**config.mk**
```make
export PLATFORM = ihp-sg13g2
export DESIGN_NAME = gpio_apb_arbiter
export DESIGN_NICKNAME = d
export VERILOG_FILES = /design/src/rtl/gpio_apb_arb_pkg.sv /design/src/rtl/gpio_rr_arbiter.sv /design/src/rtl/gpio_apb_arbiter.sv
export SDC_FILE = /design/constraint.sdc
export NUM_CORES = 1
export LEC_CHECK = 0
export BUFFER_PORTS_ARGS = -buffer_cell sg13g2_buf_2
export CORE_MARGIN = 20
export CORE_UTILIZATION = 54
export CTS_CLUSTER_SIZE = 7
export DETAILED_ROUTE_END_ITERATION = 8
export PLACE_DENSITY = 0.89
export SYNTH_ARGS = -nofsm -noshare
export SYNTH_HDL_FRONTEND = slang
export SYNTH_SLANG_ARGS = --single-unit
```
**constraint.sdc**
```tcl
create_clock -name PCLK -period 2.8 [get_ports PCLK]
set_input_delay 0.14 -clock PCLK [delete_from_list [all_inputs] [get_ports PCLK]]
set_output_delay 0.14 -clock PCLK [all_outputs]
set_load 0.03 [all_outputs]
```
**src/rtl/gpio_apb_arb_pkg.sv**
```systemverilog
// Shared FSM state type, default bus widths and requester limits for the GPIO APB arbiter.
package gpio_apb_arb_pkg;

    localparam int AW_DEFAULT = 8;
    localparam int DW_DEFAULT = 32;
    localparam int NREQ_MAX   = 4;

    typedef enum logic [1:0] {
        IDLE   = 2'd0,
        SETUP  = 2'd1,
        ACCESS = 2'd2
    } apb_state_e;

    // Width of a requester index; at least one bit so that degenerate builds still elaborate.
    function automatic int ptr_width(input int n);
        return (n > 1) ? $clog2(n) : 1;
    endfunction

endpackage

```
**src/rtl/gpio_rr_arbiter.sv**
```systemverilog
// Combinational round-robin pick: first requester at or above ptr_i, wrapping modulo NREQ.
module gpio_rr_arbiter
    import gpio_apb_arb_pkg::*;
#(
    parameter int NREQ = 2,
    parameter int PW   = ptr_width(NREQ)
) (
    input  logic [NREQ-1:0] req_i,
    input  logic [PW-1:0]   ptr_i,
    output logic [NREQ-1:0] grant_o,
    output logic [PW-1:0]   grant_idx_o
);

    int            sum;
    logic [PW-1:0] idx;
    logic          found;

    always_comb begin
        // NOTE: every output and temporary gets a default first so no path leaves a latch.
        grant_o     = '0;
        grant_idx_o = '0;
        found       = 1'b0;
        sum         = 0;
        idx         = '0;
        for (int k = 0; k < NREQ; k++) begin
            sum = int'(ptr_i) + k;
            if (sum >= NREQ) begin
                sum = sum - NREQ;
            end
            idx = PW'(sum);
            if (!found && req_i[idx]) begin
                found       = 1'b1;
                grant_o[idx] = 1'b1;
                grant_idx_o = idx;
            end
        end
    end

endmodule

```
**src/rtl/gpio_apb_arbiter.sv**
```systemverilog
// Round-robin sharing of one APB3 slave port among NREQ valid/ready requesters.
// Optional ACCESS timeout enabled by defining GPIO_APB_ARB_TIMEOUT_EN.
module gpio_apb_arbiter
    import gpio_apb_arb_pkg::*;
#(
    parameter int NREQ    = 2,
    parameter int AW      = AW_DEFAULT,
    parameter int DW      = DW_DEFAULT,
    parameter int TIMEOUT = 255
) (
    input  logic             PCLK,
    input  logic             PRESET,
    input  logic [NREQ-1:0]  req_valid,
    output logic [NREQ-1:0]  req_ready,
    input  logic [NREQ-1:0]  req_write,
    input  logic [NREQ*AW-1:0] req_addr,
    input  logic [NREQ*DW-1:0] req_wdata,
    output logic [NREQ-1:0]  rsp_valid,
    output logic [DW-1:0]    rsp_rdata,
    output logic             rsp_err,
    output logic [AW-1:0]    PADDR,
    output logic             PSEL,
    output logic             PENABLE,
    output logic             PWRITE,
    output logic [DW-1:0]    PWDATA,
    input  logic [DW-1:0]    PRDATA,
    input  logic             PREADY,
    input  logic             PSLVERR
);

    localparam int PW = ptr_width(NREQ);

    apb_state_e       state_q;
    logic [PW-1:0]    ptr_q;
    logic [PW-1:0]    ptr_d;
    logic [NREQ-1:0]  owner_q;
    logic [AW-1:0]    paddr_q;
    logic             pwrite_q;
    logic [DW-1:0]    pwdata_q;
    logic             psel_q;
    logic             penable_q;
    logic [NREQ-1:0]  rsp_valid_q;
    logic [DW-1:0]    rsp_rdata_q;
    logic             rsp_err_q;

    logic [NREQ-1:0]  grant;
    logic [PW-1:0]    grant_idx;
    logic [AW-1:0]    sel_addr;
    logic [DW-1:0]    sel_wdata;
    logic             sel_write;
    logic             timeout_hit;

    gpio_rr_arbiter #(
        .NREQ (NREQ),
        .PW   (PW)
    ) u_rr (
        .req_i       (req_valid),
        .ptr_i       (ptr_q),
        .grant_o     (grant),
        .grant_idx_o (grant_idx)
    );

    always_comb begin
        sel_addr  = req_addr[int'(grant_idx)*AW +: AW];
        sel_wdata = req_wdata[int'(grant_idx)*DW +: DW];
        sel_write = req_write[grant_idx];
        ptr_d     = (int'(grant_idx) == NREQ - 1) ? '0 : grant_idx + 1'b1;
    end

    // The accept strobe is combinational in IDLE; it is forced low while reset is held.
    assign req_ready = (state_q == IDLE && !PRESET) ? grant : '0;

`ifdef GPIO_APB_ARB_TIMEOUT_EN
    localparam int CW = $clog2(TIMEOUT + 1);

    logic [CW-1:0] cnt_q;

    // Hitting TIMEOUT-1 here means this ACCESS cycle is the TIMEOUT-th one.
    assign timeout_hit = (cnt_q == CW'(TIMEOUT - 1));

    always_ff @(posedge PCLK or posedge PRESET) begin
        if (PRESET) begin
            cnt_q <= '0;
        end else if (state_q == SETUP) begin
            cnt_q <= '0;
        end else if (state_q == ACCESS) begin
            cnt_q <= cnt_q + 1'b1;
        end
    end
`else
    assign timeout_hit = (TIMEOUT < 0);
`endif

    always_ff @(posedge PCLK or posedge PRESET) begin
        if (PRESET) begin
            state_q     <= IDLE;
            ptr_q       <= '0;
            owner_q     <= '0;
            paddr_q     <= '0;
            pwrite_q    <= 1'b0;
            pwdata_q    <= '0;
            psel_q      <= 1'b0;
            penable_q   <= 1'b0;
            rsp_valid_q <= '0;
            rsp_rdata_q <= '0;
            rsp_err_q   <= 1'b0;
        end else begin
            // NOTE: state registers use non-blocking assignment so every flop samples pre-edge values.
            rsp_valid_q <= '0;
            case (state_q)
                IDLE: begin
                    if (|req_valid) begin
                        owner_q   <= grant;
                        ptr_q     <= ptr_d;
                        paddr_q   <= sel_addr;
                        pwrite_q  <= sel_write;
                        pwdata_q  <= sel_wdata;
                        psel_q    <= 1'b1;
                        penable_q <= 1'b0;
                        state_q   <= SETUP;
                    end
                end
                SETUP: begin
                    penable_q <= 1'b1;
                    state_q   <= ACCESS;
                end
                ACCESS: begin
                    // A completing PREADY takes priority over an expiring timeout.
                    if (PREADY) begin
                        rsp_valid_q <= owner_q;
                        rsp_rdata_q <= pwrite_q ? '0 : PRDATA;
                        rsp_err_q   <= PSLVERR;
                        psel_q      <= 1'b0;
                        penable_q   <= 1'b0;
                        state_q     <= IDLE;
                    end else if (timeout_hit) begin
                        rsp_valid_q <= owner_q;
                        rsp_rdata_q <= '0;
                        rsp_err_q   <= 1'b1;
                        psel_q      <= 1'b0;
                        penable_q   <= 1'b0;
                        state_q     <= IDLE;
                    end
                end
                default: begin
                    psel_q    <= 1'b0;
                    penable_q <= 1'b0;
                    state_q   <= IDLE;
                end
            endcase
        end
    end

    assign PADDR     = paddr_q;
    assign PWRITE    = pwrite_q;
    assign PWDATA    = pwdata_q;
    assign PSEL      = psel_q;
    assign PENABLE   = penable_q;
    assign rsp_valid = rsp_valid_q;
    assign rsp_rdata = rsp_rdata_q;
    assign rsp_err   = rsp_err_q;

endmodule

```
## Yosys cells after proc, flatten, opt, wreduce, memory -nomap -nowiden

Index checks and enable logic that the tools add are counted.

| word-level totals | value |
|---|---|
| bits in registers | 83 |
| input bits | 120 |
| output and inout bits | 80 |
| logic and storage cells | 74 |

| cells by class | value |
|---|---|
| add/subtract/negate cells | 4 |
| magnitude comparators | 7 |
| equality and inequality tests | 4 |
| shift-type cells | 2 |
| multiplexer cells | 32 |
| bitwise logic cells | 2 |
| reductions and logical operators | 12 |

Operators with widths:

| operator | count |
|---|---|
| two-way mux 32 bit | 2 |
| indexed part select 64 x 7 -> 32 bit | 1 |
| two-way mux 1 bit | 18 |
| indexed part select 16 x 5 -> 8 bit | 1 |
| two-way mux 2 bit | 7 |
| less-than comparator 1 x 2 -> 1 bit, second input constant | 3 |
| case mux 1 bit (3 select lines) | 2 |
| case mux 2 bit (3 select lines) | 1 |
| AND reduction 2 bit | 3 |
| logical AND 1 bit | 4 |
| AND reduction 3 bit | 1 |
| adder 1 x 1 -> 2 bit, second input constant | 1 |
| demux 1 bit (select 1 bit) | 2 |
| equality test 2 x 1 -> 1 bit, second input constant | 1 |
| equality test 2 bit, second input constant | 1 |
| >= comparator 1 bit, second input constant | 2 |
| >= comparator 1 x 2 -> 1 bit, second input constant | 1 |
| >= comparator 2 bit, second input constant | 1 |
| zero test 1 bit | 2 |
| zero test 2 bit | 1 |
| inequality test 2 x 1 -> 1 bit, second input constant | 1 |
| inequality test 2 bit, second input constant | 1 |
| bitwise OR 2 bit | 1 |
| OR reduction 2 bit | 1 |
| other kinds (3) | 4 |

## Logic depth before layout (Yosys ltp)

Gate-level depths: netlist of the first run.

| depth | value |
|---|---|
| depth after elaboration | 10 |
| depth in mapped cells | 6 |

## Cells and area by module

From an unflattened synthesis of the first run, not the netlist that was laid out.

| second synthesis, totals | value |
|---|---|
| cell total of the unflattened synthesis | 307 |
| area, all modules | 7023.5 sq um |

By module, submodules not included:

| module | times used | cells an instance | area an instance (sq um) |
|---|---|---|---|
| gpio_apb_arbiter | 1 | 302 | 6983.6 |
| gpio_rr_arbiter | 1 | 5 | 39.9 |

## Worst setup path after synthesis of the first run

Ideal clock, no wire load.

| path | value |
|---|---|
| path kind | input to output |
| start point | input PRESET |
| end point | output req_ready[1] |
| data arrival time | 1.700 ns |
| slack | 0.960 ns |
| stages | 2 |
| cell sequence | inv_1 and2_1 |

| on the way | value |
|---|---|
| longest elaborated chain between the ends | 3 |

RTL lines:

| element | RTL line | text |
|---|---|---|
| from (decl) | gpio_apb_arbiter.sv:12 | `input logic PRESET,` |
| zero test 1 bit (no line) | n/a |  |
| logical AND 1 bit | gpio_apb_arbiter.sv:71 | `assign req_ready = (state_q == IDLE && !PRESET) ? grant : '0;` |
| two-way mux 2 bit | gpio_apb_arbiter.sv:71 |  |
| to (decl) | gpio_apb_arbiter.sv:14 | `output logic [NREQ-1:0] req_ready,` |

No other way between the ends.

==> results.cfg, run 1 <==
[run_status]
run_status = finished, violations left
violations = fanout limit

[power]
pwr_density_cell_nw_per_um2 = 509
total_power_mw = 5.44
power.leakage_nw = 307
irDropWorstVdd_mv = 8.12

[global_route]
vias_in_the_first_global_route = 4657
grt_max_degree = 17
grt_util_all_layers = 0.116
first_pass_grt_wire_length_um = 33900
overflow = 0
grt_antenna_before_repair = 0

[worst_setup_path]
worstPathArrival_ps = 1950
crit_slowest_cell = dlygate4sd3_1
r2r.worst_path.cells = 8
worstSetupEndpointType = flip-flop
cell_chain_of_the_critical_path = nor2_2 -> buf_1 -> buf_1 -> buf_1 -> buf_1 -> nand4_1 -> nand3_1 -> dlygate4sd3_1
worst-setup-path-type = reg -> reg
rrSetupSlack_ps = 1060
path_common_cell = buf_1
worst_r2r_startpoint = PENABLE
timing.critical_path.fanout_max = 7
worst_ep_required_time_ps = 3010
regToRegEndpoint = PADDR[4]
start_kind = flip-flop
cpPeakStageDelay_ps = 370

[floorplan]
initial_utilization = 0.555
placeableCoreArea_um2 = 14100
tapCellCount = 0
num_io_pins = 200
floorplan.die.height_um = 160
rows = 31
area_of_the_die_um2 = 25700
die_x_um = 160

[synth]
synth.yosys.seq_area_share = 0.515
synth_top_cells_by_area = dfrbpq_1 (51%), nand4_1 (11%), o21ai_1 (9.0%)
synth.net_count = 538
syn-instance-count = 418
synth_commonest_cells = dfrbpq_1 (82), nand4_1 (82), o21ai_1 (77)
ys_ff_latch = 82
syn_area_um2 = 7800
most_frequently_used_flop_master_after_synthesis = dfrbpq_1
ys.warnings.count = 1
syn_avg_cell_area_um2 = 18.7
synth_top_cell_area_share = 0.515
synth.lib_cells_used.distinct = 24
synth_area_leader_cell = dfrbpq_1

[placed_design]
post-dp-hpwl_um = 16100
port_buffers = 199
place_ws_ps = 1440
gp_congestion = 0.611

[clock_network]
cts_tree = done
numClockSinks = 82
worst_skew_pair.late_latency_ps = 330
cts_resized = 0
post-cts-setup-buffers = 0
cts.reportedPaths.clkPinSlew_ps = 40
h-tree-depth = 4
cts_buf_count = 17
cts_buffer_depth = 2
clock-root-buffer = buf_4

[finish]
num-nets-final = 855
flow.area_growth_from_synthesis_pct = 37.2
insertedDiodeCount = 0
fillers = 579
drive_above_1_share = 0.296

[sta]
worst_slew_margin_rel = 0.907
drv_slew = 0
max_slew.worst_pin.slew_ps = 234
finalSetupViolCount = 0
final_min_period_over_clock_period = 0.621
setup_ws_ps = 1060
final-hold-violation-count = 0
fmax_mhz = 576
rsz0062_at_grt = false
max_fanout_violation_count = 1
clock_skew_ps = 4.10
finalSetupTns_ps = 0
post-route-min-period_ps = 1740

[detailed_routing]
viasPerCell = 6.28
antenna_left = 0
first_pass_iters = 5
via_total_after_detailed_routing = 4688
routed_wirelength_um = 22700
drc_errors = 0
first_iter_violations = 286
post_drt_wl_per_cell_um = 30.4

[min_path]
hold_path_startpoint = req_wdata[38]
whs_endpoint = PWDATA[6]
cells_on_worst_hold_path = 3
worstHoldPathType = in -> reg

[flow_run]
cap_viol_max_count = 0
[report_power, final]
group	internal (mW)	switching, mW	total [mW]
Sequential	2.35	0.213	2.56
Clock	0.445	0.318	0.763
Combinational	0.800	1.32	2.12
Total	3.59	1.85	5.44
[layout make-up]
class,count,area (µm²),area share
multi-input combinational,283,2680,0.251
timing repair buffer,346,3510,0.328
inverter,5,29.0,0.00271
sequential,82,4020,0.375
clock buffer,17,392,0.0366
clock inverter,14,76.2,0.00712
[logic make-up (layout without fill, tap and decap cells)]
kind of cell	count (synthesis)	in the layout	share of synthesized area
buffers and inverters	53	382	0.141
flip-flops	82	82	0.515
AND/OR/NAND/NOR	203	203	0.249
AO/OA/AOI/OAI	79	79	0.0923
multiplexers	1	1	0.00233
[routing by layer]
metal	up-vias	track usage	part of all wire	routed length (µm)
Metal1	2240	-	-	-
Metal2	2229	0.297	0.51	11700
Metal3	217	0.178	0.43	9860
Metal4	2	0.00635	0.050	1140
Metal5	-	0	0.00026	6
[state kept, by name, summed over array words and instances (netlist names)]
register   count
PWDATA        32
rsp_rdata     32
PADDR          8
owner_q        2
rsp_valid      2
PENABLE        1
PSEL           1
PWRITE         1
ptr_q          1
rsp_err        1
state_q        1
[worst max-delay path by stage]
stage	start	to	slack (ps)	cells after the start
global placement	PENABLE	PWDATA[5]	1500	7
detailed placement	PENABLE	PWDATA[5]	1440	7
global route	PENABLE	PADDR[4]	970	8
CTS	PENABLE	PADDR[4]	1130	8
floorplan	PRESET	req_ready[1]	960	2
finish	PENABLE	PADDR[4]	1060	8
[stage by stage]
stage / instance area, µm² / std cells / hold WS [ps] / util
global placement: 9090 / 646 / 272 / 0.647
floorplan: 7800 / 418 / 221 / -
detailed placement: 9090 / 646 / 276 / 0.647
CTS: 10600 / 739 / 0.663 / 0.752
finish: 10700 / 747 / 12.3 / 0.761
global route: 10700 / 747 / 0.731 / 0.761
[critical path, delay by kind of cell, from the launching register on]
kind | cells | cell delay [ps]
flops | 1 | 230
buf+inv | 5 | 1010
simple gates | 3 | 380
[placed cells by master (no fill, tap or decap)]
master         instances
buf_1                 77
o21ai_1               77
nand2b_1              35
and3_1                 1
nor2_1                 3
dlygate4sd3_1         70
a21o_1                 1
buf_8                 16
nand3_1               42
nor2_2                 2
and2_1                 2
or2_1                  1
nand3b_1               1
mux2_1                 1
nand2b_2               1
buf_2                199
inv_2                  1
a21oi_1                1
inv_1                 18
nand4_1               82
buf_4                  1
nand2_1               32
nand2_2                1
dfrbpq_1              82
[what timing repair did]
action | in CTS | in global routing
endpoints found under the hold margin | 56 | 8
endpoints found under the setup margin | 0 | 0
hold buffers | 62 | 8
Power figures use the tool's default switching activity.
==> run 2, diff against run 1 <==
--- a/config.mk
+++ b/config.mk
@@ -7,10 +7,10 @@
 export LEC_CHECK = 0
 export BUFFER_PORTS_ARGS = -buffer_cell sg13g2_buf_2
 export CORE_MARGIN = 20
-export CORE_UTILIZATION = 54
+export CORE_UTILIZATION = 45
 export CTS_CLUSTER_SIZE = 7
 export DETAILED_ROUTE_END_ITERATION = 8
-export PLACE_DENSITY = 0.89
+export PLACE_DENSITY = 0.78
 export SYNTH_ARGS = -nofsm -noshare
 export SYNTH_HDL_FRONTEND = slang
 export SYNTH_SLANG_ARGS = --single-unit
==> constraint.sdc (replaced) <==
create_clock -name PCLK -period 1.5 [get_ports PCLK]
set_input_delay 0.075 -clock PCLK [delete_from_list [all_inputs] [get_ports PCLK]]
set_output_delay 0.075 -clock PCLK [all_outputs]
set_load 0.03 [all_outputs]
==> results.cfg, run 2 (same netlist as run 1, synthesis figures left out) <==
[worst_setup_path]
critical-path-top-delay-family = buffers and inverters
worst_ep_required_time_ps = 1710
worst_r2r_startpoint = ptr_q
r2r.worst_path.cells = 6
cpPeakStageDelay_ps = 370
regToRegEndpoint = PADDR[6]
timing.critical_path.fanout_max = 8
path_buf_inv = 3
cell_chain_of_the_critical_path = nand2b_2 -> buf_2 -> buf_1 -> nand4_1 -> nand3_1 -> dlygate4sd3_1
worstSetupEndpointType = flip-flop
crit_slowest_cell = dlygate4sd3_1
start_kind = flip-flop
rrSetupSlack_ps = 80
worstPathArrival_ps = 1640
worst-setup-path-type = reg -> reg

[sta]
drv_slew = 0
final_min_period_over_clock_period = 0.948
final-hold-violation-count = 0
post-route-min-period_ps = 1420
clock_skew_ps = 2.21
fmax_mhz = 703
hold_slack_ps = 40.1
max_slew.worst_pin.slew_ps = 235
worst_slew_margin_rel = 0.906
finalSetupViolCount = 0
max_fanout_violation_count = 1
setup_ws_ps = 77.3

[finish]
insertedDiodeCount = 0
stdcell_count = 808
final_common_cell = buf_2
num-nets-final = 916
flow.area_growth_from_synthesis_pct = 49.1
most-common-layout-cells = buf_2 (217), dlygate4sd3_1 (118), dfrbpq_1 (82), nand4_1 (82), o21ai_1 (77)
drive_above_1_share = 0.301

[clock_network]
h-tree-depth = 4
cts_tree = done
worst_skew_pair.late_latency_ps = 330
cts_buffer_depth = 2
numClockSinks = 82
cts_buf_count = 17
cts.reportedPaths.clkPinSlew_ps = 40
clock-root-buffer = buf_4

[flow_run]
cap_viol_max_count = 0

[placed_design]
port_buffers = 199
dp.cells = 656
post-dp-hpwl_um = 16100
place_ws_ps = 363
gp_congestion = 0.614

[min_path]
whs_endpoint = owner_q[0]
cells_on_worst_hold_path = 3
worstHoldPathType = in -> reg
hold_path_startpoint = req_valid[0]

[power]
irDropWorstVdd_mv = 9.29
power.leakage_nw = 442
pwr_density_cell_nw_per_um2 = 929
total_power_mw = 10.8

[detailed_routing]
post_drt_wl_per_cell_um = 29.3
first_iter_violations = 261
antenna_left = 0
drc_errors = 0
first_pass_iters = 5
routed_wirelength_um = 23700
via_total_after_detailed_routing = 4850
viasPerCell = 6.00

[floorplan]
rows = 34
num_io_pins = 200
tapCellCount = 0
placeableCoreArea_um2 = 16800
area_of_the_die_um2 = 29500
initial_utilization = 0.463
die_x_um = 172
floorplan.die.height_um = 172

[run_status]
violations = fanout limit
run_status = finished, violations left

[global_route]
grt_max_degree = 17
grt_util_all_layers = 0.107
first_pass_grt_wire_length_um = 35200
overflow = 0
vias_in_the_first_global_route = 4854
grt_antenna_before_repair = 0
==> run 2: cell count changes in the layout (fill, tap and decap cells not counted), sizes merged <==
cell and delta:
dlygate4sd3 +48, buf +13
==> run 2: metal layers <==
layer / track usage / up-vias / routed length [µm]
Metal5: 0 / - / 0
Metal4: 0.00815 / 0 / 1680
Metal3: 0.158 / 269 / 9980
Metal2: 0.279 / 2227 / 12000
Metal1: - / 2354 / -
==> run 2: how the worst max path moves through the flow <==
stage,start,to,cells after the start
2_1_floorplan,PRESET,req_ready[1],2
3_3_place_gp,PENABLE,PWDATA[27],6
3_5_place_dp,PENABLE,PWDATA[25],6
4_1_cts,PENABLE,PWDATA[19],7
5_1_grt,PENABLE,PWDATA[19],7
6_report,ptr_q,PADDR[6],6
==> run 2: power by group <==
part / switching, mW / internal [mW] / total, mW
Sequential: 0.393 / 4.38 / 4.78
Clock: 0.586 / 0.831 / 1.42
Combinational: 2.53 / 2.08 / 4.61
Total: 3.50 / 7.30 / 10.8
==> run 2: area by class of cell <==
class                           instances  area (µm²)
Fill cell                             742        5210
Timing Repair Buffer                  407        4430
Sequential cell                        82        4020
Multi-Input combinational cell        283        2690
Clock buffer                           17         392
Clock inverter                         14        76.2
Inverter                                5        30.8
==> run 2: stage by stage <==
stage          utilization  instance area (µm²)  setup TNS [ps]
2_1_floorplan            -                 7800               0
3_3_place_gp         0.546                 9190               0
3_5_place_dp         0.546                 9190               0
4_1_cts              0.688                11600               0
5_1_grt              0.691                11600           -15.1
6_report             0.691                11600               0
==> run 2: repair_timing <==
action / in CTS / in global routing
hold buffers: 118 / 0
hold endpoints to repair: 75 / 0
setup buffers: 0 / 3
gates resized for setup: 0 / 13
setup endpoints to repair: 0 / 28
==> run 2: worst min-delay path: stages <==
cell	delay, ps
buf_2	90
nand3_1	100
o21ai_1	70
